[config.mk]
export PLATFORM = ihp-sg13g2
export DESIGN_NAME = anu_mem_arbiter_flat
export DESIGN_NICKNAME = d
export VERILOG_FILES = /design/src/rtl/anu_mem_arbiter_if.sv /design/src/rtl/anu_mem_arbiter.sv /design/src/flat_wrapper.sv
export SDC_FILE = /design/constraint.sdc
export NUM_CORES = 1
export LEC_CHECK = 0
export ABC_AREA = 1
export BUFFER_PORTS_ARGS = -buffer_cell sg13g2_buf_2
export CORE_UTILIZATION = 51
export CTS_CLUSTER_DIAMETER = 60
export CTS_CLUSTER_SIZE = 8
export DETAILED_ROUTE_END_ITERATION = 12
export HOLD_SLACK_MARGIN = 0.15
export PLACE_DENSITY_LB_ADDON = 0.15
export SETUP_SLACK_MARGIN = 0.5
export SLEW_MARGIN = 0
export SYNTH_ARGS = -nofsm -noshare
export SYNTH_HDL_FRONTEND = slang
export SYNTH_SLANG_ARGS = --single-unit
[constraint.sdc]
create_clock -name clk -period 1.7 [get_ports clk]
set_input_delay 0.17 -clock clk [delete_from_list [all_inputs] [get_ports clk]]
set_output_delay 0.17 -clock clk [all_outputs]
set_load 0.02 [all_outputs]
[src/rtl/anu_mem_arbiter_if.sv]
// Bundle between the memory arbiter, the core's fetch/data ports and the shared memory.
// master: the arbiter side. slave: the core and memory side.
interface anu_mem_arbiter_if;
    logic        if_req;
    logic [31:0] if_addr;
    logic [31:0] if_rdata;
    logic        if_valid;

    logic        d_req;
    logic        d_we;
    logic [31:0] d_addr;
    logic [31:0] d_wdata;
    logic [1:0]  d_access_mode;
    logic [31:0] d_rdata;
    logic        d_valid;

    logic        mem_req;
    logic        mem_we;
    logic [31:0] mem_addr;
    logic [31:0] mem_wdata;
    logic [1:0]  mem_access_mode;
    logic [31:0] mem_rdata;
    logic        mem_ack;

    logic        stall;
    logic        err;

    modport master (
        input  if_req, if_addr, d_req, d_we, d_addr, d_wdata, d_access_mode,
               mem_rdata, mem_ack,
        output if_rdata, if_valid, d_rdata, d_valid,
               mem_req, mem_we, mem_addr, mem_wdata, mem_access_mode,
               stall, err
    );

    modport slave (
        output if_req, if_addr, d_req, d_we, d_addr, d_wdata, d_access_mode,
               mem_rdata, mem_ack,
        input  if_rdata, if_valid, d_rdata, d_valid,
               mem_req, mem_we, mem_addr, mem_wdata, mem_access_mode,
               stall, err
    );
endinterface

[src/rtl/anu_mem_arbiter.sv]
// Round-robin arbiter of fetch and data ports onto one memory; one access in flight.
// Grant-to-valid 2 cycles minimum; requesters stall until valid, TIMEOUT aborts a dead access.
module anu_mem_arbiter #(
    parameter int unsigned TIMEOUT = 255
) (
    input  logic             clk,
    input  logic             rst_n,
    anu_mem_arbiter_if.master bus
);
    localparam logic [7:0] TIMEOUT_CNT = 8'(TIMEOUT);

    typedef enum logic [1:0] {
        IDLE   = 2'd0,
        GNT_IF = 2'd1,
        GNT_D  = 2'd2
    } state_t;

    state_t      state;
    state_t      state_nxt;
    logic        last_d;
    logic [7:0]  wait_cnt;
    logic [7:0]  wait_inc;
    logic        if_pend;
    logic        d_pend;
    logic        grant_if;
    logic        grant_d;
    logic        done;
    logic        abort;
    logic        fin_if;
    logic        fin_d;

    logic        mem_req_q;
    logic        mem_we_q;
    logic [31:0] mem_addr_q;
    logic [31:0] mem_wdata_q;
    logic [1:0]  mem_mode_q;
    logic [31:0] if_rdata_q;
    logic [31:0] d_rdata_q;
    logic        if_valid_q;
    logic        d_valid_q;
    logic        err_q;

    // A port showing valid this cycle is still holding req; masking it stops a re-grant.
    assign if_pend  = bus.if_req & ~if_valid_q;
    assign d_pend   = bus.d_req & ~d_valid_q;
    assign wait_inc = wait_cnt + 8'd1;

    always_ff @(posedge clk or negedge rst_n) begin
        if (!rst_n) begin
            state <= IDLE;
        end else begin
            state <= state_nxt;
        end
    end

    always_comb begin
        state_nxt = state;
        grant_if  = 1'b0;
        grant_d   = 1'b0;
        done      = 1'b0;
        abort     = 1'b0;
        case (state)
            IDLE: begin
                if (d_pend && (!last_d || !if_pend)) begin
                    state_nxt = GNT_D;
                    grant_d   = 1'b1;
                end else if (if_pend) begin
                    state_nxt = GNT_IF;
                    grant_if  = 1'b1;
                end
            end
            GNT_IF, GNT_D: begin
                // An ack landing on the final wait cycle still wins over the timeout.
                if (bus.mem_ack) begin
                    done      = 1'b1;
                    state_nxt = IDLE;
                end else if (wait_inc == TIMEOUT_CNT) begin
                    abort     = 1'b1;
                    state_nxt = IDLE;
                end
            end
            default: state_nxt = IDLE;
        endcase
    end

    assign fin_if = (done | abort) & (state == GNT_IF);
    assign fin_d  = (done | abort) & (state == GNT_D);

    always_ff @(posedge clk or negedge rst_n) begin
        if (!rst_n) begin
            mem_req_q   <= 1'b0;
            mem_we_q    <= 1'b0;
            mem_addr_q  <= 32'd0;
            mem_wdata_q <= 32'd0;
            mem_mode_q  <= 2'b00;
            if_rdata_q  <= 32'd0;
            d_rdata_q   <= 32'd0;
            if_valid_q  <= 1'b0;
            d_valid_q   <= 1'b0;
            err_q       <= 1'b0;
            last_d      <= 1'b0;
            wait_cnt    <= 8'd0;
        end else begin
            if_valid_q <= fin_if;
            d_valid_q  <= fin_d;
            if (grant_d) begin
                mem_req_q   <= 1'b1;
                mem_we_q    <= bus.d_we;
                mem_addr_q  <= bus.d_addr;
                mem_wdata_q <= bus.d_wdata;
                mem_mode_q  <= bus.d_access_mode;
                last_d      <= 1'b1;
                wait_cnt    <= 8'd0;
            end else if (grant_if) begin
                mem_req_q   <= 1'b1;
                mem_we_q    <= 1'b0;
                mem_addr_q  <= bus.if_addr;
                mem_wdata_q <= 32'd0;
                mem_mode_q  <= 2'b10;
                last_d      <= 1'b0;
                wait_cnt    <= 8'd0;
            end else if (done || abort) begin
                mem_req_q <= 1'b0;
            end else if (state != IDLE) begin
                wait_cnt <= wait_inc;
            end
            if (fin_if) begin
                if_rdata_q <= done ? bus.mem_rdata : 32'd0;
            end
            if (fin_d) begin
                d_rdata_q <= done ? bus.mem_rdata : 32'd0;
            end
            if (abort) begin
                err_q <= 1'b1;
            end
        end
    end

    assign bus.mem_req         = mem_req_q;
    assign bus.mem_we          = mem_we_q;
    assign bus.mem_addr        = mem_addr_q;
    assign bus.mem_wdata       = mem_wdata_q;
    assign bus.mem_access_mode = mem_mode_q;
    assign bus.if_rdata        = if_rdata_q;
    assign bus.d_rdata         = d_rdata_q;
    assign bus.if_valid        = if_valid_q;
    assign bus.d_valid         = d_valid_q;
    assign bus.err             = err_q;
    assign bus.stall           = if_pend | d_pend;
endmodule

[src/flat_wrapper.sv]
// flat-port wrapper written by rule: the top's interface ports become plain ports
module anu_mem_arbiter_flat 
#(
    parameter int unsigned TIMEOUT = 255
)
  (clk, rst_n, bus_if_req, bus_if_addr, bus_d_req, bus_d_we, bus_d_addr, bus_d_wdata, bus_d_access_mode, bus_mem_rdata, bus_mem_ack, bus_if_rdata, bus_if_valid, bus_d_rdata, bus_d_valid, bus_mem_req, bus_mem_we, bus_mem_addr, bus_mem_wdata, bus_mem_access_mode, bus_stall, bus_err);
  anu_mem_arbiter_if bus_i ();
  input  logic clk;
  input  logic rst_n;
  input wire logic [$bits(bus_i.if_req)-1:0] bus_if_req;
  input wire logic [$bits(bus_i.if_addr)-1:0] bus_if_addr;
  input wire logic [$bits(bus_i.d_req)-1:0] bus_d_req;
  input wire logic [$bits(bus_i.d_we)-1:0] bus_d_we;
  input wire logic [$bits(bus_i.d_addr)-1:0] bus_d_addr;
  input wire logic [$bits(bus_i.d_wdata)-1:0] bus_d_wdata;
  input wire logic [$bits(bus_i.d_access_mode)-1:0] bus_d_access_mode;
  input wire logic [$bits(bus_i.mem_rdata)-1:0] bus_mem_rdata;
  input wire logic [$bits(bus_i.mem_ack)-1:0] bus_mem_ack;
  output wire logic [$bits(bus_i.if_rdata)-1:0] bus_if_rdata;
  output wire logic [$bits(bus_i.if_valid)-1:0] bus_if_valid;
  output wire logic [$bits(bus_i.d_rdata)-1:0] bus_d_rdata;
  output wire logic [$bits(bus_i.d_valid)-1:0] bus_d_valid;
  output wire logic [$bits(bus_i.mem_req)-1:0] bus_mem_req;
  output wire logic [$bits(bus_i.mem_we)-1:0] bus_mem_we;
  output wire logic [$bits(bus_i.mem_addr)-1:0] bus_mem_addr;
  output wire logic [$bits(bus_i.mem_wdata)-1:0] bus_mem_wdata;
  output wire logic [$bits(bus_i.mem_access_mode)-1:0] bus_mem_access_mode;
  output wire logic [$bits(bus_i.stall)-1:0] bus_stall;
  output wire logic [$bits(bus_i.err)-1:0] bus_err;
  assign bus_i.if_req = bus_if_req;
  assign bus_i.if_addr = bus_if_addr;
  assign bus_i.d_req = bus_d_req;
  assign bus_i.d_we = bus_d_we;
  assign bus_i.d_addr = bus_d_addr;
  assign bus_i.d_wdata = bus_d_wdata;
  assign bus_i.d_access_mode = bus_d_access_mode;
  assign bus_i.mem_rdata = bus_mem_rdata;
  assign bus_i.mem_ack = bus_mem_ack;
  assign bus_if_rdata = bus_i.if_rdata;
  assign bus_if_valid = bus_i.if_valid;
  assign bus_d_rdata = bus_i.d_rdata;
  assign bus_d_valid = bus_i.d_valid;
  assign bus_mem_req = bus_i.mem_req;
  assign bus_mem_we = bus_i.mem_we;
  assign bus_mem_addr = bus_i.mem_addr;
  assign bus_mem_wdata = bus_i.mem_wdata;
  assign bus_mem_access_mode = bus_i.mem_access_mode;
  assign bus_stall = bus_i.stall;
  assign bus_err = bus_i.err;
  anu_mem_arbiter #(.TIMEOUT(TIMEOUT)) u_core (.clk(clk), .rst_n(rst_n), .bus(bus_i));
endmodule
[ihp-sg13g2_excerpts/config.mk]
# Some lines of ihp-sg13g2/config.mk
# The design's config.mk overrides what is set with ?=.
export DONT_USE_CELLS += \
sg13g2_lgcp_1 \
sg13g2_sighold \
sg13g2_slgcp_1 \
sg13g2_dfrbp_2
export MIN_ROUTING_LAYER    ?= Metal2
export MAX_ROUTING_LAYER    ?= Metal5
[ihp-sg13g2_excerpts/tech.lef]
# Some lines of ihp-sg13g2/lef/sg13g2_tech.lef
LAYER Metal1
  TYPE ROUTING ;
  DIRECTION HORIZONTAL ;
  PITCH 0.42 ;
  WIDTH 0.16 ;
END Metal1
LAYER Metal2
  TYPE ROUTING ;
  DIRECTION VERTICAL ;
  PITCH 0.48 ;
  WIDTH 0.20 ;
END Metal2
LAYER Metal3
  TYPE ROUTING ;
  DIRECTION HORIZONTAL ;
  PITCH 0.42 ;
  WIDTH 0.20 ;
END Metal3
LAYER Metal4
  TYPE ROUTING ;
  DIRECTION VERTICAL ;
  PITCH 0.48 ;
  WIDTH 0.20 ;
END Metal4
LAYER Metal5
  TYPE ROUTING ;
  DIRECTION HORIZONTAL ;
  PITCH 0.42 ;
  WIDTH 0.20 ;
END Metal5
# Some lines of ihp-sg13g2/lef/sg13g2_stdcell.lef
SITE CoreSite
  CLASS CORE ;
  SIZE 0.48 BY 3.78 ;
END CoreSite
[ihp-sg13g2_excerpts/setRC.tcl]
# Some lines of ihp-sg13g2/setRC.tcl
# kohm/um and pF/um, for estimates until the routed wires are extracted.
set_layer_rc -layer Metal2 -resistance 2.53519E-03 -capacitance 1.69121E-04
set_layer_rc -layer Metal3 -resistance 1.54329E-03 -capacitance 1.82832E-04
set_layer_rc -layer Metal4 -resistance 6.31424E-04 -capacitance 1.66454E-04
set_layer_rc -layer Metal5 -resistance 6.84051E-04 -capacitance 8.57431E-05
set_wire_rc -signal -resistance 2.07259E-03 -capacitance 1.73072E-04
set_wire_rc -clock -resistance 2.48603E-03 -capacitance 1.44812E-04
[ihp-sg13g2_excerpts/cells.lib]
/* Excerpt of the cell library that the flow read, with its values unchanged. Cells: for some kinds
   of gate, the type with the most instances after synthesis of run 1. It also covers part of the
   worst setup path after layout of run 1. Some of that path's arcs have their delay table, with
   only the index points near the path's slews and loads. The other tables are samples, cut to their
   first index points. Everything else is left out. */
/* ihp-sg13g2/lib/sg13g2_stdcell_typ_1p20V_25C.lib */
library (sg13g2_stdcell_typ_1p20V_25C) {
  delay_model : table_lookup;
  capacitive_load_unit (1,pf);
  leakage_power_unit : "1pW";
  time_unit : "1ns";
  voltage_unit : "1V";
  nom_temperature : 25;
  nom_voltage : 1.2;
  operating_conditions (sg13g2_stdcell_typ_1p20V_25C) {
    process : 1;
    temperature : 25;
    voltage : 1.2;
  }
  power_lut_template (POWER_7x7ds1) {
    variable_1 : input_transition_time;
    variable_2 : total_output_net_capacitance;
  }
  lu_table_template (TIMING_DELAY_7x7ds1) {
    variable_1 : input_net_transition;
    variable_2 : total_output_net_capacitance;
  }
  power_lut_template (passive_POWER_7x1ds1) {
    variable_1 : input_transition_time;
  }
  cell (sg13g2_dfrbpq_1) {
    area : 48.9888;
    cell_leakage_power : 510.516;
    pin (Q) {
      direction : "output";
      function : "IQ";
    }
    pin (CLK) {
      direction : "input";
      capacitance : 0.00276968;
      rise_capacitance : 0.00296935;
      fall_capacitance : 0.00253673;
      internal_power () {
        rise_power (passive_POWER_7x1ds1) {
          index_1 ("0.0186, 0.0966, 0.174");
          values ( \
            "0.0110468, 0.0106605, 0.0106869" \
          );
        }
      }
    }
    pin (D) {
      direction : "input";
      capacitance : 0.00141962;
      rise_capacitance : 0.00140953;
      fall_capacitance : 0.00142972;
    }
    pin (RESET_B) {
      direction : "input";
      capacitance : 0.00508666;
      rise_capacitance : 0.00509659;
      fall_capacitance : 0.00507838;
    }
    ff (IQ,IQN) {
      clear : "RESET_B'";
      clocked_on : "CLK";
      next_state : "D";
    }
  }
  cell (sg13g2_inv_1) {
    area : 5.4432;
    cell_leakage_power : 63.0032;
    pin (Y) {
      direction : "output";
      function : "!(A)";
    }
    pin (A) {
      direction : "input";
      capacitance : 0.00286745;
      rise_capacitance : 0.0029192;
      fall_capacitance : 0.00281571;
    }
  }
  cell (sg13g2_inv_4) {
    area : 10.8864;
    pin (Y) {
      direction : "output";
      function : "!(A)";
      timing () {
        related_pin : "A";
        timing_sense : negative_unate;
        timing_type : combinational;
        cell_rise (TIMING_DELAY_7x7ds1) {
          index_1 ("0.0966, 0.174, 0.3294");
          index_2 ("0.001, 0.0936, 0.156");
          values ( \
            "0.031066, 0.126824, 0.17191", \
            "0.0379709, 0.16034, 0.210845", \
            "0.0459545, 0.212193, 0.275806" \
          );
        }
      }
    }
    pin (A) {
      direction : "input";
      capacitance : 0.0112211;
      rise_capacitance : 0.0114223;
      fall_capacitance : 0.0110198;
    }
  }
  cell (sg13g2_nand2_2) {
    area : 10.8864;
    cell_leakage_power : 160.595;
    pin (Y) {
      direction : "output";
      function : "!(A*B)";
      internal_power () {
        related_pin : "B";
        rise_power (POWER_7x7ds1) {
          index_1 ("0.0186, 0.0966, 0.174");
          index_2 ("0.001, 0.0468");
          values ( \
            "0.0038376, 0.00416932", \
            "0.00355756, 0.00389618", \
            "0.00382455, 0.003821" \
          );
        }
      }
    }
    pin (A) {
      direction : "input";
      capacitance : 0.00559162;
      rise_capacitance : 0.00568422;
      fall_capacitance : 0.00549903;
    }
    pin (B) {
      direction : "input";
      capacitance : 0.00571313;
      rise_capacitance : 0.00595231;
      fall_capacitance : 0.00547395;
    }
  }
  cell (sg13g2_nand2b_1) {
    area : 9.072;
    pin (Y) {
      direction : "output";
      function : "!(!A_N*B)";
      timing () {
        related_pin : "A_N";
        timing_sense : positive_unate;
        timing_type : combinational;
        cell_fall (TIMING_DELAY_7x7ds1) {
          index_1 ("0.0186, 0.0966, 0.174");
          index_2 ("0.001, 0.0234, 0.039");
          values ( \
            "0.0626503, 0.158686, 0.222765", \
            "0.0948581, 0.191487, 0.25572", \
            "0.11484, 0.211766, 0.276001" \
          );
        }
      }
    }
    pin (A_N) {
      direction : "input";
      capacitance : 0.00224218;
      rise_capacitance : 0.0022721;
      fall_capacitance : 0.00221226;
    }
    pin (B) {
      direction : "input";
      capacitance : 0.00302537;
      rise_capacitance : 0.00314371;
      fall_capacitance : 0.00290704;
    }
  }
  cell (sg13g2_nor2b_2) {
    area : 12.7008;
    pin (Y) {
      direction : "output";
      function : "!(A+!B_N)";
      timing () {
        related_pin : "A";
        timing_sense : negative_unate;
        timing_type : combinational;
        cell_rise (TIMING_DELAY_7x7ds1) {
          index_1 ("0.0186, 0.0966");
          index_2 ("0.001, 0.0468");
          values ( \
            "0.0307219, 0.166918", \
            "0.0513053, 0.202243" \
          );
        }
      }
    }
    pin (A) {
      direction : "input";
      capacitance : 0.00567165;
      rise_capacitance : 0.00582798;
      fall_capacitance : 0.00551533;
    }
    pin (B_N) {
      direction : "input";
      capacitance : 0.00268047;
      rise_capacitance : 0.00272502;
      fall_capacitance : 0.00263592;
    }
  }
  cell (sg13g2_o21ai_1) {
    area : 9.072;
    cell_leakage_power : 126.64;
    pin (Y) {
      direction : "output";
      function : "!((A1+A2)*B1)";
      timing () {
        related_pin : "A2";
        timing_sense : negative_unate;
        timing_type : combinational;
        cell_rise (TIMING_DELAY_7x7ds1) {
          index_1 ("0.0186, 0.0966");
          index_2 ("0.001, 0.0234");
          values ( \
            "0.0584838, 0.216364", \
            "0.0878974, 0.251992" \
          );
        }
      }
    }
    pin (A1) {
      direction : "input";
      capacitance : 0.00337155;
      rise_capacitance : 0.00346418;
      fall_capacitance : 0.00327892;
    }
    pin (A2) {
      direction : "input";
      capacitance : 0.0033406;
      rise_capacitance : 0.00352754;
      fall_capacitance : 0.00315366;
    }
    pin (B1) {
      direction : "input";
      capacitance : 0.00320963;
      rise_capacitance : 0.00329962;
      fall_capacitance : 0.00311964;
    }
  }
}
-- After elaboration in Yosys (flattened, before gate mapping)
Index checks and enable logic that the tools add are counted.
Widths: inputs -> output; s select.
- flip-flop bits (word level): 146
- latch bits: 0
- RAM bits: 0
- ROM bits: 0
- input bits: 136
- output and inout port bits: 136
- word-level logic and storage cells: 73
- memories: 0
- add/subtract/negate cells: 1
- multiply operators: 0
- divide/modulo/power cells: 0
- $lt $le $gt $ge: 0
- eq/ne operators: 6
- shift operators: 0
- muxes and demuxes: 32
- bitwise gates (word level): 8
- reductions and logical operators: 13
- operators with widths (operator ; number):
    $mux 32 ; 5
    $mux 8 ; 4
    $mux 1 ; 16
    $mux 2 ; 6
    $add 8x1->8 const B ; 1
    $eq 8x8->1 const B ; 1
    $ne 3x1->1 const B ; 2
    $reduce_bool 3->1 ; 2
    $and 1x1->1 ; 4
    $pmux 2 s2 ; 1
    $reduce_and 2->1 ; 2
    $reduce_bool 2->1 ; 2
    $ne 3x2->1 const B ; 1
    $eq 2x1->1 const B ; 1
    $eq 2x2->1 const B ; 1
    $logic_not 1->1 ; 2
    $logic_not 2->1 ; 1
    $logic_or 1x1->1 ; 2
    $not 1->1 ; 2
    $or 1x1->1 ; 2
    $reduce_or 2->1 ; 1
    $logic_and 1x1->1 ; 1

-- Logic depth before layout (Yosys ltp)
Gate-level depths: netlist of run 1.
- word-level depth: 9
- depth in mapped cells: 11
- gate-level depth less buffers: 9

-- Worst setup path before layout of run 1
No wires, ideal clock.
- path type: reg2reg
- from: reg u_core.if_valid_q, in the netlist u_core.bus.if_valid
- to: reg u_core.mem_addr_q[10], in the netlist u_core.bus.mem_addr[10]
- setup time: 127 ps
- arrival time: 1135 ps
- required time: 1573 ps
- slack: 438 ps
- cell stages (with the launch flop): 11
- buffers on the path: 3
- cells stage by stage: dfrbpq_1 o21ai_1 inv_1 nor2b_1 buf_1 nand2b_1 buf_2 inv_2 buf_2 nor2_1 o21ai_1
- word-level cells in the longest chain between the ends: 8
- elaborated cells between the ends (all ways): 12
- those cells by class: mux: 6; bitwise: 2; reduce/logical: 4
- ends and longest elaborated chain (what ; line ; RTL):
    start, declared ; anu_mem_arbiter.sv:39 ; logic if_valid_q;
    start signal, assigned ; anu_mem_arbiter.sv:104 ; if_valid_q <= fin_if;
    $not 1->1 * ; anu_mem_arbiter.sv:44 ; assign if_pend = bus.if_req & ~if_valid_q;
    $and 1x1->1 * ; anu_mem_arbiter.sv:44 ;
    $logic_not 1->1 ; anu_mem_arbiter.sv:64 ; if (d_pend && (!last_d || !if_pend)) begin
    $logic_or 1x1->1 ; anu_mem_arbiter.sv:64 ;
    $logic_and 1x1->1 ; anu_mem_arbiter.sv:64 ;
    $mux 1 ; anu_mem_arbiter.sv:64 ;
    $mux 1 ; anu_mem_arbiter.sv:62 ; case (state)
    $mux 32 / $reduce_bool 2->1 (equally long branches) ; n/a ;
    end signal, assigned ; anu_mem_arbiter.sv:109 ; mem_addr_q <= bus.d_addr;
    end signal, assigned ; anu_mem_arbiter.sv:117 ; mem_addr_q <= bus.if_addr;
    end, declared ; anu_mem_arbiter.sv:34 ; logic [31:0] mem_addr_q;
Mark *: on every way between the ends. The rest lies on a longest branch, timed or not.
A chain may end at the register's enable or synchronous reset.

-- Worst setup path after layout of run 1
- from: reg u_core.d_valid_q, in the netlist u_core.bus.d_valid
- to: reg u_core.mem_addr_q[31], in the netlist u_core.bus.mem_addr[31]
- word-level cells in the longest chain between the ends: 6
- elaborated cells between the ends (all ways): 9
- those cells by class: mux: 5; bitwise: 2; reduce/logical: 2
- ends and longest elaborated chain (what ; line ; RTL):
    start, declared ; anu_mem_arbiter.sv:40 ; logic d_valid_q;
    start signal, assigned ; anu_mem_arbiter.sv:105 ; d_valid_q <= fin_d;
    $not 1->1 * ; anu_mem_arbiter.sv:45 ; assign d_pend = bus.d_req & ~d_valid_q;
    $and 1x1->1 * ; anu_mem_arbiter.sv:45 ;
    $logic_and 1x1->1 * ; anu_mem_arbiter.sv:64 ;
    $mux 1 ; anu_mem_arbiter.sv:64 ;
    $mux 1 ; anu_mem_arbiter.sv:62 ;
    $mux 32 / $reduce_bool 2->1 (equally long branches) ; n/a ;
Marks and branches as above.

-- The excerpt's cells in the synthesized netlist of run 1
- instances and area (cell type ; number ; area of all instances (µm²)):
    dfrbpq_1 ; 146 ; 7152.4
    nand2_2 ; 121 ; 1317.3
    o21ai_1 ; 100 ; 907.2
    inv_1 ; 46 ; 250.4
    nand2b_1 ; 4 ; 36.3
    inv_4 ; 2 ; 21.8
    other types (19) ; 291 ; 2447.6
    all cells ; 710 ; 12132.9

-- Worst setup path after layout of run 1, arc by arc
Extracted parasitics: loads include the wires, and delays are computed at the effective capacitance, not at the whole load.
- path type: reg2reg
- clock arrival at the launching flip-flop: 0.3633 ns
- arcs (cell type ; pins ; edge in and out ; wire delay to the input (ns) ; input slew (ns) ; fanout ; load (pF) ; arc delay (ns)):
    dfrbpq_1 ; CLK -> Q ; rise -> fall ; 0.0000 ; 0.0253 ; 2 ; 0.0079 ; 0.1743
    nand2b_1 ; A_N -> Y ; fall -> fall ; 0.0000 ; 0.0331 ; 2 ; 0.0088 ; 0.1019
    o21ai_1 ; B1 -> Y ; fall -> rise ; 0.0001 ; 0.0630 ; 2 ; 0.0060 ; 0.0596
    inv_1 ; A -> Y ; rise -> fall ; 0.0000 ; 0.0970 ; 2 ; 0.0108 ; 0.0740
    nor2b_2 ; A -> Y ; fall -> rise ; 0.0001 ; 0.0532 ; 4 ; 0.0286 ; 0.1257
    nand2b_2 ; B -> Y ; rise -> fall ; 0.0004 ; 0.1348 ; 2 ; 0.0244 ; 0.1225
    inv_4 ; A -> Y ; fall -> rise ; 0.0001 ; 0.1003 ; 5 ; 0.0482 ; 0.0795
    buf_8 ; A -> X ; rise -> rise ; 0.0016 ; 0.0696 ; 2 ; 0.0273 ; 0.0910
    buf_16 ; A -> X ; rise -> rise ; 0.0003 ; 0.0286 ; 3 ; 0.0328 ; 0.0670
    buf_16 ; A -> X ; rise -> rise ; 0.0006 ; 0.0223 ; 7 ; 0.0535 ; 0.0679
    nor2_1 ; B -> Y ; rise -> fall ; 0.0009 ; 0.0267 ; 1 ; 0.0042 ; 0.0318
    o21ai_1 ; A2 -> Y ; fall -> rise ; 0.0000 ; 0.0249 ; 1 ; 0.0144 ; 0.1558
- arrival time: 1.5186 ns
- required time: 1.9081 ns
- slack: 0.3895 ns

==> results of run 1 <==
==> sequential cells by signal (all words and copies together) (netlist names), 2 cells and up <==
signal                      count
u_core.bus.mem_access_mode      2
u_core.state                    2
u_core.wait_cnt                 8
u_core.bus.mem_wdata           32
u_core.bus.mem_addr            32
u_core.bus.if_rdata            32
u_core.bus.d_rdata             32
==> critical path, delay by kind of cell (launching register included) <==
kind,cells,cell delay [ns]
AOI/OAI and AO/OA,2,0.22
DFF,1,0.17
and+or+nand+nor,4,0.38
buffers and inverters,5,0.38
==> Yosys cell counts <==
| cell type | n |
|---|---|
| dfrbpq_1 | 146 |
| nand2_2 | 121 |
| nand2_1 | 105 |
| o21ai_1 | 100 |
| nand3_1 | 69 |
| inv_1 | 46 |
| nor2_1 | 43 |
| buf_1 | 30 |
| buf_2 | 9 |
| nand4_1 | 8 |
| buf_8 | 6 |
| nand2b_1 | 4 |
| nor3_1 | 4 |
| a21oi_1 | 3 |
| nor2b_1 | 3 |
| a21o_1 | 2 |
| inv_2 | 2 |
| inv_4 | 2 |
| a22oi_1 | 1 |
| and2_1 | 1 |
| buf_4 | 1 |
| nand2b_2 | 1 |
| nor2_2 | 1 |
| xnor2_1 | 1 |
| xor2_1 | 1 |
==> path summary, 6_finish.rpt <==
check / start / to / slack, ns / depth (start not counted)
worst max-delay path: u_core.bus.d_valid / u_core.bus.mem_addr[31] / 0.39 / 11
worst min-delay path: rst_n / u_core.bus.if_rdata[30] / 0.24 / 2
worst max register to register: u_core.bus.d_valid / u_core.bus.mem_addr[31] / 0.39 / 11
worst min register to register: u_core.bus.d_rdata[29] / u_core.bus.d_rdata[29] / 0.28 / 2
max in group asynchronous: rst_n / u_core.bus.mem_addr[13] / 0.99 / 3
min in group clk: bus_d_req / u_core.state[0] / 0.28 / 6
==> power by group through the flow <==
stage | sequential, mW | combinational, mW | clock, mW
CTS | 7.16 | 4.55 | 4.07
floorplan | 7.83 | 1.69 | 0
global route | 7.35 | 6.01 | 4.29
detailed placement | 7.18 | 4.17 | 0
finish | 7.27 | 5.68 | 4.14
global placement | 7.18 | 4.09 | 0
==> repair_timing <==
item	in CTS	in global routing
pin swaps	6	31
hold buffers	134	0
resized for setup	52	136
endpoints found under the setup margin	137	143
setup buffers	24	33
hold endpoints to repair	133	0
==> layer usage <==
metal | vias to the layer above | GRT usage [%] | share of wire (%)
Metal1 | 3561 | - | -
Metal5 | - | 0 | 0.17
Metal3 | 580 | 20.7 | 40
Metal2 | 3739 | 38.1 | 50
Metal4 | 24 | 1.51 | 10
==> cell families (layout without fill, tap and decap cells) <==
family | after synthesis | count (layout) | share of synthesized area [%]
AO/OA/AOI/OAI | 106 | 106 | 8.00
buffers and inverters | 96 | 671 | 6.12
AND/OR/NAND/NOR | 360 | 360 | 26.7
XOR/XNOR | 2 | 2 | 0.239
flip-flops | 146 | 146 | 59.0
==> layout make-up <==
cell class	count	area share, %
flip-flops and latches	146	35.2
repair buffers	558	34.0
multi-input cells	468	21.6
clock buffers	49	7.39
inverters	50	1.51
clock inverters	14	0.374
==> metrics by stage <==
| stage | util (%) | hold WS [ns] |
|---|---|---|
| CTS | 82.3 | 0.207 |
| global placement | 64.0 | 0.276 |
| global route | 87.7 | 0.245 |
| floorplan | - | 0.267 |
| finish | 87.7 | 0.238 |
| detailed placement | 64.0 | 0.275 |
==> qor.yml, run 1 <==
timing:
  hold_viol: 0
  grt_setup_unrepaired: "true"
  post-route-period-util_pct: 77.1
  maxSlewHeadroom_pct: 88.2
  worstMarginPinSlew_ns: 0.295
  fmax_mhz: 763
  period_minus_slack_ns: 1.31
  fin_ws_ns: 0.389
  drv_fanout: 1
  slew_violations: 0
  finalSetupTns_ns: 0
  finalClockSkew_ns: 0.00970
  setup_viol: 0
pwr:
  combPwrFrac_pct: 33.2
  switching_share_pct: 30.4
  p_seq_share_pct: 42.6
  switching_power_mw: 5.20
  clockPowerShare_pct: 24.2
  internal_power_mw: 11.9
  power.total_mw: 17.1
  p_per_area_nw_per_um2: 839
  cellLeakagePower_nw: 438
  ir_worst_vdd_mv: 17.4
global_route:
  grt_pass1_wl_um: 58500
  grt_usage_pct: 14.5
  antenna_found_initial: 1
  grt_pass1_vias: 7525
  grt-ovfl-total: 0
  grt_max_degree: 17
floorplanning:
  std_cell_rows: 40
  die_w_um: 189
  start_util_pct: 52.2
  tapCellCount: 0
  io_pins: 272
  die_area_um2: 35800
  die_h_um: 189
  core-area_um2: 23200
setup_path:
  path_cells: "nand2b_1, o21ai_1, inv_1, nor2b_2, nand2b_2, inv_4, buf_8, buf_16, buf_16, nor2_1, o21ai_1"
  critPathSlowestCell: "dfrbpq_1"
  cpPeakStageDelay_ns: 0.17
  worstSetupPathType: "register to register"
  end_kind: "register"
  crit_required_ns: 1.91
  worstPathArrival_ns: 1.52
  cp-start-kind: "register"
  cp_max_fo: 7
clock_tree:
  numCtsBuffers: 49
  cts.sinks: 146
  cts.clk_slew.worst_paths_ns: 0.03
  cts.htree.levels: 5
  cts_tree: "built"
  clk_latency_ns: 0.37
  clock_path_buffers: 3
  cts-root-buf: "buf_8"
logic_synthesis:
  avgSynthCellArea_um2: 17.1
  yosys-top-cells-area: "dfrbpq_1 (59%), nand2_2 (11%), o21ai_1 (7.5%), nand2_1 (6.3%), nand3_1 (5.2%)"
  synth_warnings: 1
  synth_nets: 846
  synth_seq_area_share_pct: 59.0
  synth_seq_cells: 146
  netlist_area_um2: 12100
  synth_top_area_cell: "dfrbpq_1"
  yosysTopAreaCellShare_pct: 59.0
  synth_cell_types: 25
  synthCells: 710
placement:
  dp_slack_ns: 0.0955
  port_buffers: 271
  gp_congestion: 0.593
  place_area_um2: 14900
  dp_hpwl_um: 23400
  dp_cells: 1031
finish:
  final_cell_area_um2: 20400
  final_nets: 1409
  fill_cells: 641
  final_common_cell: "buf_2"
  multiInputGateArea_um2: 4390
  antenna_cells: 0
  seq_area_um2: 7170
  drive_gt1_share_pct: 44.0
  finalNonFillerCells: 1285
  layout-area-overhead-vs-synth_pct: 67.8
  layout_common_cells: "buf_2 (285), nand2_2 (144), dfrbpq_1 (138), dlygate4sd3_1 (134), o21ai_1 (100)"
route:
  firstDrtPassIters: 5
  drt_wl_total_um: 44200
  viasPerCell: 6.15
  antenna_left: 0
  wirelength_metal2_um: 22000
  vias: 7904
  drc_errors: 0
  drt_iter0_drc: 739
  wl_metal3_um: 17700
  wl_per_cell_um: 34.4
  wl_metal4_um: 4450
outcome:
  status: "finished with violations"
  failed_checks: "fanout limit"
hold_path:
  hp-class: "input pin to asynchronous set/reset pin"
flow_run:
  drv_cap: 0
Note: power is estimated with default switching activity, not from simulation.
==> inputs of run 2 (changes only) <==
Clock period 1.7 ns to 1.4 ns, I/O delays scaled along.
==> run 2 against run 1 <==
Net effect: the run ends with fanout limit, setup timing unresolved; utilization up 2.6 points; clock power up 22%; die area unchanged; largest power group unchanged; total power up 25%; final cell count up 1.2%; via count up 2.5%; routed wire length up 5.7%; critical endpoint is now u_core.bus.mem_addr[24].
==> qor.yml, run 2 (synthesis gave the netlist of run 1 again) <==
floorplanning:
  std_cell_rows: 40  # unchanged
  die_w_um: 189  # unchanged
  die_h_um: 189  # unchanged
  io_pins: 272  # unchanged
  core-area_um2: 23200  # unchanged
  die_area_um2: 35800  # unchanged
  start_util_pct: 52.2  # unchanged
  tapCellCount: 0  # unchanged
outcome:
  failed_checks: "fanout limit, setup timing"  # was fanout limit
  status: "finished with violations"  # unchanged
route:
  drc_errors: 0  # unchanged
  highest_layer: "Metal5"  # unchanged
  firstDrtPassIters: 5  # unchanged
  viasPerCell: 6.23  # was 6.15
  vias: 8104  # was 7904
  wl_metal4_um: 5230  # was 4450 um
  drt_wl_total_um: 46700  # was 44200 um
  wirelength_metal2_um: 23300  # was 22000 um
  wl_metal3_um: 18100  # was 17700 um
  wl_per_cell_um: 35.9  # was 34.4 um
  drt_iter0_drc: 733  # was 739
  antenna_left: 0  # unchanged
timing:
  drv_fanout: 1  # unchanged
  fmax_mhz: 703  # was 763 MHz
  post-route-period-util_pct: 102  # was 77.1%
  finalClockSkew_ns: 0.00654  # was 0.00970 ns
  finalSetupTns_ns: -0.0439  # was 0 ns
  grt_setup_unrepaired: "true"  # unchanged
  hold_slack_ns: 0.196  # was 0.238 ns
  hold_viol: 0  # unchanged
  setup_viol: 4  # was 0
  worstMarginPinSlew_ns: 0.276  # was 0.295 ns
  period_minus_slack_ns: 1.42  # was 1.31 ns
  fin_ws_ns: -0.0224  # was 0.389 ns
  slew_violations: 0  # unchanged
  maxSlewHeadroom_pct: 89.0  # was 88.2%
global_route:
  grt-ovfl-total: 0  # unchanged
  grt_pass1_vias: 7678  # was 7525
  antenna_found_initial: 0  # was 1
  grt_pass1_wl_um: 61800  # was 58500 um
  grt_max_degree: 17  # unchanged
  grt_usage_pct: 15.5  # was 14.5%
flow_run:
  drv_cap: 0  # unchanged
clock_tree:
  numCtsBuffers: 49  # unchanged
  clk_latency_ns: 0.37  # about the same
  cts_tree: "built"  # unchanged
  cts-root-buf: "buf_8"  # unchanged
  cts.sinks: 146  # unchanged
  cts.htree.levels: 5  # unchanged
  cts.clk_slew.worst_paths_ns: 0.03  # about the same
  clock_path_buffers: 3  # unchanged
pwr:
  internal_power_mw: 14.8  # was 11.9 mW
  p_seq_share_pct: 41.4  # was 42.6%
  switching_share_pct: 30.8  # was 30.4%
  p_per_area_nw_per_um2: 1020  # was 839 nW/um2
  combPwrFrac_pct: 35.0  # was 33.2%
  ir_worst_vdd_mv: 11.4  # was 17.4 mV
  switching_power_mw: 6.59  # was 5.20 mW
  power.total_mw: 21.4  # was 17.1 mW
  cellLeakagePower_nw: 433  # was 438 nW
  clockPowerShare_pct: 23.6  # was 24.2%
placement:
  port_buffers: 271  # unchanged
  dp_hpwl_um: 24000  # was 23400 um
  place_area_um2: 15200  # was 14900 um2
  gp_congestion: 0.582  # was 0.593
setup_path:
  worstReg2RegEnd: "u_core.bus.mem_addr[24]"  # was u_core.bus.mem_addr[31]
  worstSetupPathType: "register to register"  # unchanged
  cp-start-kind: "register"  # unchanged
  crit_required_ns: 1.61  # was 1.91 ns
  cp_max_fo: 7  # unchanged
  reg2reg_slack_ns: -0.02  # was 0.39 ns
  rr_worst_depth: 11  # unchanged
  end_kind: "register"  # unchanged
  worstPathArrival_ns: 1.63  # was 1.52 ns
  r2r-start: "u_core.bus.d_valid"  # unchanged
finish:
  antenna_cells: 0  # unchanged
  layout-area-overhead-vs-synth_pct: 72.8  # was 67.8%
  final_cell_area_um2: 21000  # was 20400 um2
  fin_util_pct: 90.3  # was 87.7%
  final_common_cell: "buf_2"  # unchanged
  layout_common_cells: "buf_2 (301), nand2_2 (148), dfrbpq_1 (139), dlygate4sd3_1 (134), o21ai_1 (100)"  # was buf_2 (285), nand2_2 (144), dfrbpq_1 (138), dlygate4sd3_1 (134), o21ai_1 (100)
  final_nets: 1425  # was 1409
  drive_gt1_share_pct: 46.9  # was 44.0%
hold_path:
  hp-class: "input pin to asynchronous set/reset pin"  # unchanged
## run 2: layout make-up
class | count | area, um2
Fill cell | 533 | 2260
Multi-Input combinational cell | 468 | 4480
Clock buffer | 49 | 1500
Clock inverter | 14 | 76.2
Sequential cell | 146 | 7170
Timing Repair Buffer | 574 | 7410
Inverter | 50 | 327
## run 2: power groups by stage
stage	registers (mW)	logic, mW	clock network, mW
after floorplan	9.51	2.36	0
after global routing	8.97	7.91	5.24
final	8.87	7.50	5.05
after global placement	8.72	5.13	0
after detailed placement	8.74	5.24	0
after CTS	8.72	6.39	4.93
## run 2: worst max-delay path by stage
stage	start	endpoint	slack (ns)
floorplan	u_core.bus.if_valid	u_core.bus.mem_addr[10]	0.20
global placement	bus_if_req	u_core.bus.mem_addr[26]	0.11
detailed placement	u_core.wait_cnt[4]	u_core.bus.if_rdata[24]	0.05
CTS	u_core.wait_cnt[0]	u_core.bus.d_rdata[10]	0.21
global route	u_core.bus.d_valid	u_core.bus.mem_addr[24]	-0.11
finish	u_core.bus.d_valid	u_core.bus.mem_addr[24]	-0.02
## run 2: per-layer routing
| metal | track usage [%] | vias up |
|---|---|---|
| Metal4 | 2.09 | 12 |
| Metal2 | 41.2 | 3908 |
| Metal1 | - | 3583 |
| Metal5 | 0 | - |
| Metal3 | 21.1 | 601 |
## run 2: what timing repair did
item / CTS / global route
resized for setup: 118 / 66
pin swaps: 15 / 33
endpoints found under the hold margin: 135 / 0
setup buffers: 27 / 31
hold buffers: 134 / 0
endpoints found under the setup margin: 147 / 148
## run 2: per-stage QoR
step	std cells	setup slack [ns]
floorplan	710	0.203
global placement	1046	0.107
detailed placement	1046	0.0517
CTS	1270	0.207
global route	1301	-0.114
finish	1301	-0.0224
## run 2: worst max-delay path: stages, from the launching register on
cell and delay, ns:
dfrbpq_2 0.19, nand2b_1 0.11, o21ai_1 0.08, inv_1 0.08, nor2b_2 0.12, nand2b_1 0.16, buf_8 0.14, inv_16 0.05
buf_16 0.08, buf_16 0.06, nor2_2 0.03, o21ai_1 0.16
==> inputs of run 3 (changes only) <==
Settings changed: GPL_TIMING_DRIVEN from default to 0.
==> run 3 against run 2 <==
Net effect: the flow now stops in 5_1_grt; area after synthesis unchanged; synthesized cell count unchanged.
==> qor.yml, run 3 <==
outcome:
  status: "aborted with a tool error"  # was finished with violations
  stop_stage: "5_1_grt"
  firstError: "[ERROR DPL-0038] Utilization greater than 100%, impossible to legalize"
placement:
  dp_hpwl_um: 24400  # was 24000 um
  port_buffers: 270  # was 271
  place_area_um2: 15500  # was 15200 um2
  gp_congestion: 0.583  # was 0.582
logic_synthesis:
  yosys-top-cells-area: "dfrbpq_1 (59%), nand2_2 (11%), o21ai_1 (7.5%), nand2_1 (6.3%), nand3_1 (5.2%)"  # unchanged
  yosysTopAreaCellShare_pct: 59.0  # unchanged
  synth_seq_area_share_pct: 59.0  # unchanged
  synth_cell_types: 25  # unchanged
  synthTopCellsByCount: "dfrbpq_1 (146), nand2_2 (121), nand2_1 (105), o21ai_1 (100), nand3_1 (69)"  # unchanged
  avgSynthCellArea_um2: 17.1  # unchanged
  netlist_area_um2: 12100  # unchanged
  synth_ff_type: "dfrbpq_1"  # unchanged
  yosysMostFrequentCell: "dfrbpq_1"  # unchanged
  synthCells: 710  # unchanged
  synth_warnings: 1  # unchanged
  synth_seq_cells: 146  # unchanged
  synth_nets: 846  # unchanged
  synth_top_area_cell: "dfrbpq_1"  # unchanged
clock_tree:
  numCtsBuffers: 49  # unchanged
  cts-root-buf: "buf_8"  # unchanged
  cts.htree.levels: 5  # unchanged
  cts.sinks: 146  # unchanged
  clock_path_buffers: 3  # unchanged
floorplanning:
  die_h_um: 189  # unchanged
  start_util_pct: 52.2  # unchanged
  io_pins: 272  # unchanged
  std_cell_rows: 40  # unchanged
  die_w_um: 189  # unchanged
timing:
  grt_repair_worst_endpoint: "u_core.bus.mem_req$_DFFE_PN0P_/D"
  worstEpCategory: "register data pin"
global_route:
  grt_max_degree: 17
## run 3: cell counts after synthesis
No cell type changed its count.
## run 3: cells by family after synthesis
group | Yosys count | synth area share [%]
AOI/OAI and AO/OA | 106 | 8.00
and+or+nand+nor | 360 | 26.7
DFF | 146 | 59.0
buffers and inverters | 96 | 6.12
xor gates and xnor gates | 2 | 0.239
## run 3: repair_timing
| item | 4_1_cts |
|---|---|
| endpoints found under the setup margin | 147 |
| endpoints found under the hold margin | 132 |
| setup buffers | 113 |
| cloned | 0 |
| pin swaps | 41 |
| hold buffers | 133 |
| resized for setup | 224 |
## run 3: metrics by stage
stage	worst slack, ns	setup TNS [ns]	hold WS [ns]	cells
global placement	-0.818	-111.97	0.273	980
detailed placement	-0.461	-36.45	0.275	1045
floorplan	0.203	0	0.237	710
CTS	-0.0307	-0.782	0.199	1354
==> inputs of run 4 (changes only) <==
Settings changed: CORE_UTILIZATION 51 to 40, CTS_CLUSTER_DIAMETER 60 to default, CTS_CLUSTER_SIZE 8 to default, HOLD_SLACK_MARGIN 0.15 to default, SETUP_SLACK_MARGIN 0.5 to default.
==> run 4 against run 3 <==
Net effect: the flow now finishes, with violations (fanout limit, setup timing).
==> qor.yml, run 4 (synthesis gave the netlist of run 1 again) <==
outcome:
  status: "finished with violations"  # was aborted with a tool error
  failed_checks: "fanout limit, setup timing"
route:
  firstDrtPassIters: 5
  wl_per_cell_um: 30.3
  drc_errors: 0
  drt_wl_total_um: 39500
  antenna_left: 0
  viasPerCell: 5.66
  vias: 7363
  drt_iter0_drc: 367
finish:
  layout_common_cells: "buf_2 (284), dfrbpq_1 (142), nand2_2 (129), dlygate4sd3_1 (127), buf_1 (123)"
  seq_area_um2: 7160
  drive_gt1_share_pct: 40.6
  multiInputGateArea_um2: 4320
  final_nets: 1426
  antenna_cells: 0
  final_common_cell: "buf_2"
  fill_cells: 1317
  layout-area-overhead-vs-synth_pct: 64.9
  final_cell_area_um2: 20000
timing:
  fmax_mhz: 664
  finalClockSkew_ns: 0.0190
  hold_slack_ns: 0.0171
  hold_viol: 0
  period_minus_slack_ns: 1.51
  worstMarginPinSlew_ns: 0.242
  post-route-period-util_pct: 108
  grt_setup_unrepaired: "true"
  maxSlewHeadroom_pct: 90.3
  drv_fanout: 1
  setup_viol: 73
  slew_violations: 0
  fin_ws_ns: -0.107
  finalSetupTns_ns: -5.00
global_route:
  grt_max_degree: 17
  grt_pass1_wl_um: 56100
  grt_usage_pct: 11.3
  grt_pass1_vias: 7488
  antenna_found_initial: 0
  grt-ovfl-total: 0
setup_path:
  cp-start-kind: "register"
  cpPeakStageDelay_ns: 0.19
  worstPathArrival_ns: 1.76
  cp_max_fo: 8
  end_kind: "register"
  worstSetupPathType: "register to register"
  crit_required_ns: 1.65
  critPathSlowestCell: "dfrbpq_2"
  path_common_cell: "nand2_2"
  path_cells: "nand2_2, nor2_2, nand3_1, nand2b_2, nand4_1, buf_4, buf_16, nand2_2, nand2_2, buf_8, buf_16, nand2_2, nand2_2"
  rr_worst_depth: 13
placement:
  port_buffers: 270  # unchanged
  gp_congestion: 0.600  # was 0.583
  dp_hpwl_um: 26000  # was 24400 um
  dp_slack_ns: -0.508  # was -0.461 ns
  place_area_um2: 15100  # was 15500 um2
clock_tree:
  cts_tree: "built"
  cts.clk_slew.worst_paths_ns: 0.03
  cts-root-buf: "buf_8"  # unchanged
  numCtsBuffers: 49  # unchanged
  cts.htree.levels: 5  # unchanged
  cts.sinks: 146  # unchanged
  clk_latency_ns: 0.38
  clock_path_buffers: 3  # unchanged
floorplanning:
  die_h_um: 209  # was 189 um
  tapCellCount: 0
  start_util_pct: 41.0  # was 52.2%
  std_cell_rows: 45  # was 40
  die_area_um2: 43700
  io_pins: 272  # unchanged
  core-area_um2: 29600
  die_w_um: 209  # was 189 um
hold_path:
  whs_path_depth: 3
  hp-class: "input pin to register"
flow_run:
  drv_cap: 0
pwr:
  p_per_area_nw_per_um2: 999
  ir_worst_vdd_mv: 12.0
  cellLeakagePower_nw: 816
run 4: final cells by class:
| type | instances | share of cell area [%] |
|---|---|---|
| clock inverters | 14 | 0.381 |
| plain buffers | 45 | 2.77 |
| multi-input cells | 468 | 21.6 |
| repair buffers | 530 | 30.4 |
| flip-flops and latches | 146 | 35.8 |
| inverters | 50 | 1.53 |
| clock buffers | 49 | 7.52 |
run 4: worst max-delay path: cells and delay by family, from the launching register on:
kind                   cells  cell delay (ns)
flip-flops                 1             0.19
buffers and inverters      4             0.40
AND/OR/NAND/NOR            9             0.80
run 4: path summary, 6_finish.rpt:
check / start / endpoint / slack, ns
worst max-delay path: u_core.wait_cnt[3] / u_core.bus.d_rdata[16] / -0.11
worst min-delay path: bus_d_addr[26] / u_core.bus.mem_addr[26] / 0.02
worst max register to register: u_core.wait_cnt[3] / u_core.bus.d_rdata[16] / -0.11
worst min register to register: u_core.bus.mem_wdata[11] / u_core.bus.mem_wdata[11] / 0.28
max in group asynchronous: rst_n / u_core.bus.mem_wdata[16] / 0.46
min in group asynchronous: rst_n / u_core.bus.if_rdata[30] / 0.15
run 4: what timing repair did:
| item | in CTS | in global routing |
|---|---|---|
| pin swaps | 9 | 17 |
| endpoints found under the hold margin | 131 | 14 |
| setup buffers | 70 | 16 |
| resized for setup | 56 | 69 |
| hold buffers | 113 | 14 |
| endpoints found under the setup margin | 142 | 129 |
run 4: per-stage QoR:
stage	total power [mW]	util, %	std cells
2_1_floorplan	11.5	-	710
3_3_place_gp	13.8	49.3	980
3_5_place_dp	14.0	50.9	1045
4_1_cts	19.4	65.0	1286
5_1_grt	20.8	67.7	1302
6_report	20.0	67.7	1302
run 4: power breakdown:
group          switching, mW  internal (mW)
Combinational           3.65           2.72
Sequential             0.676           8.01
Clock                   1.52           3.42
Total                   5.85           14.1
run 4: layer usage:
metal / routed length, um / vias to the layer above / track usage (%) / share of wire, %
Metal1: - / 3591 / - / -
Metal5: 9 / - / 0 / 0.023
Metal4: 1340 / 2 / 0.221 / 3.4
Metal3: 17700 / 251 / 18.3 / 45
Metal2: 20500 / 3519 / 27.6 / 52
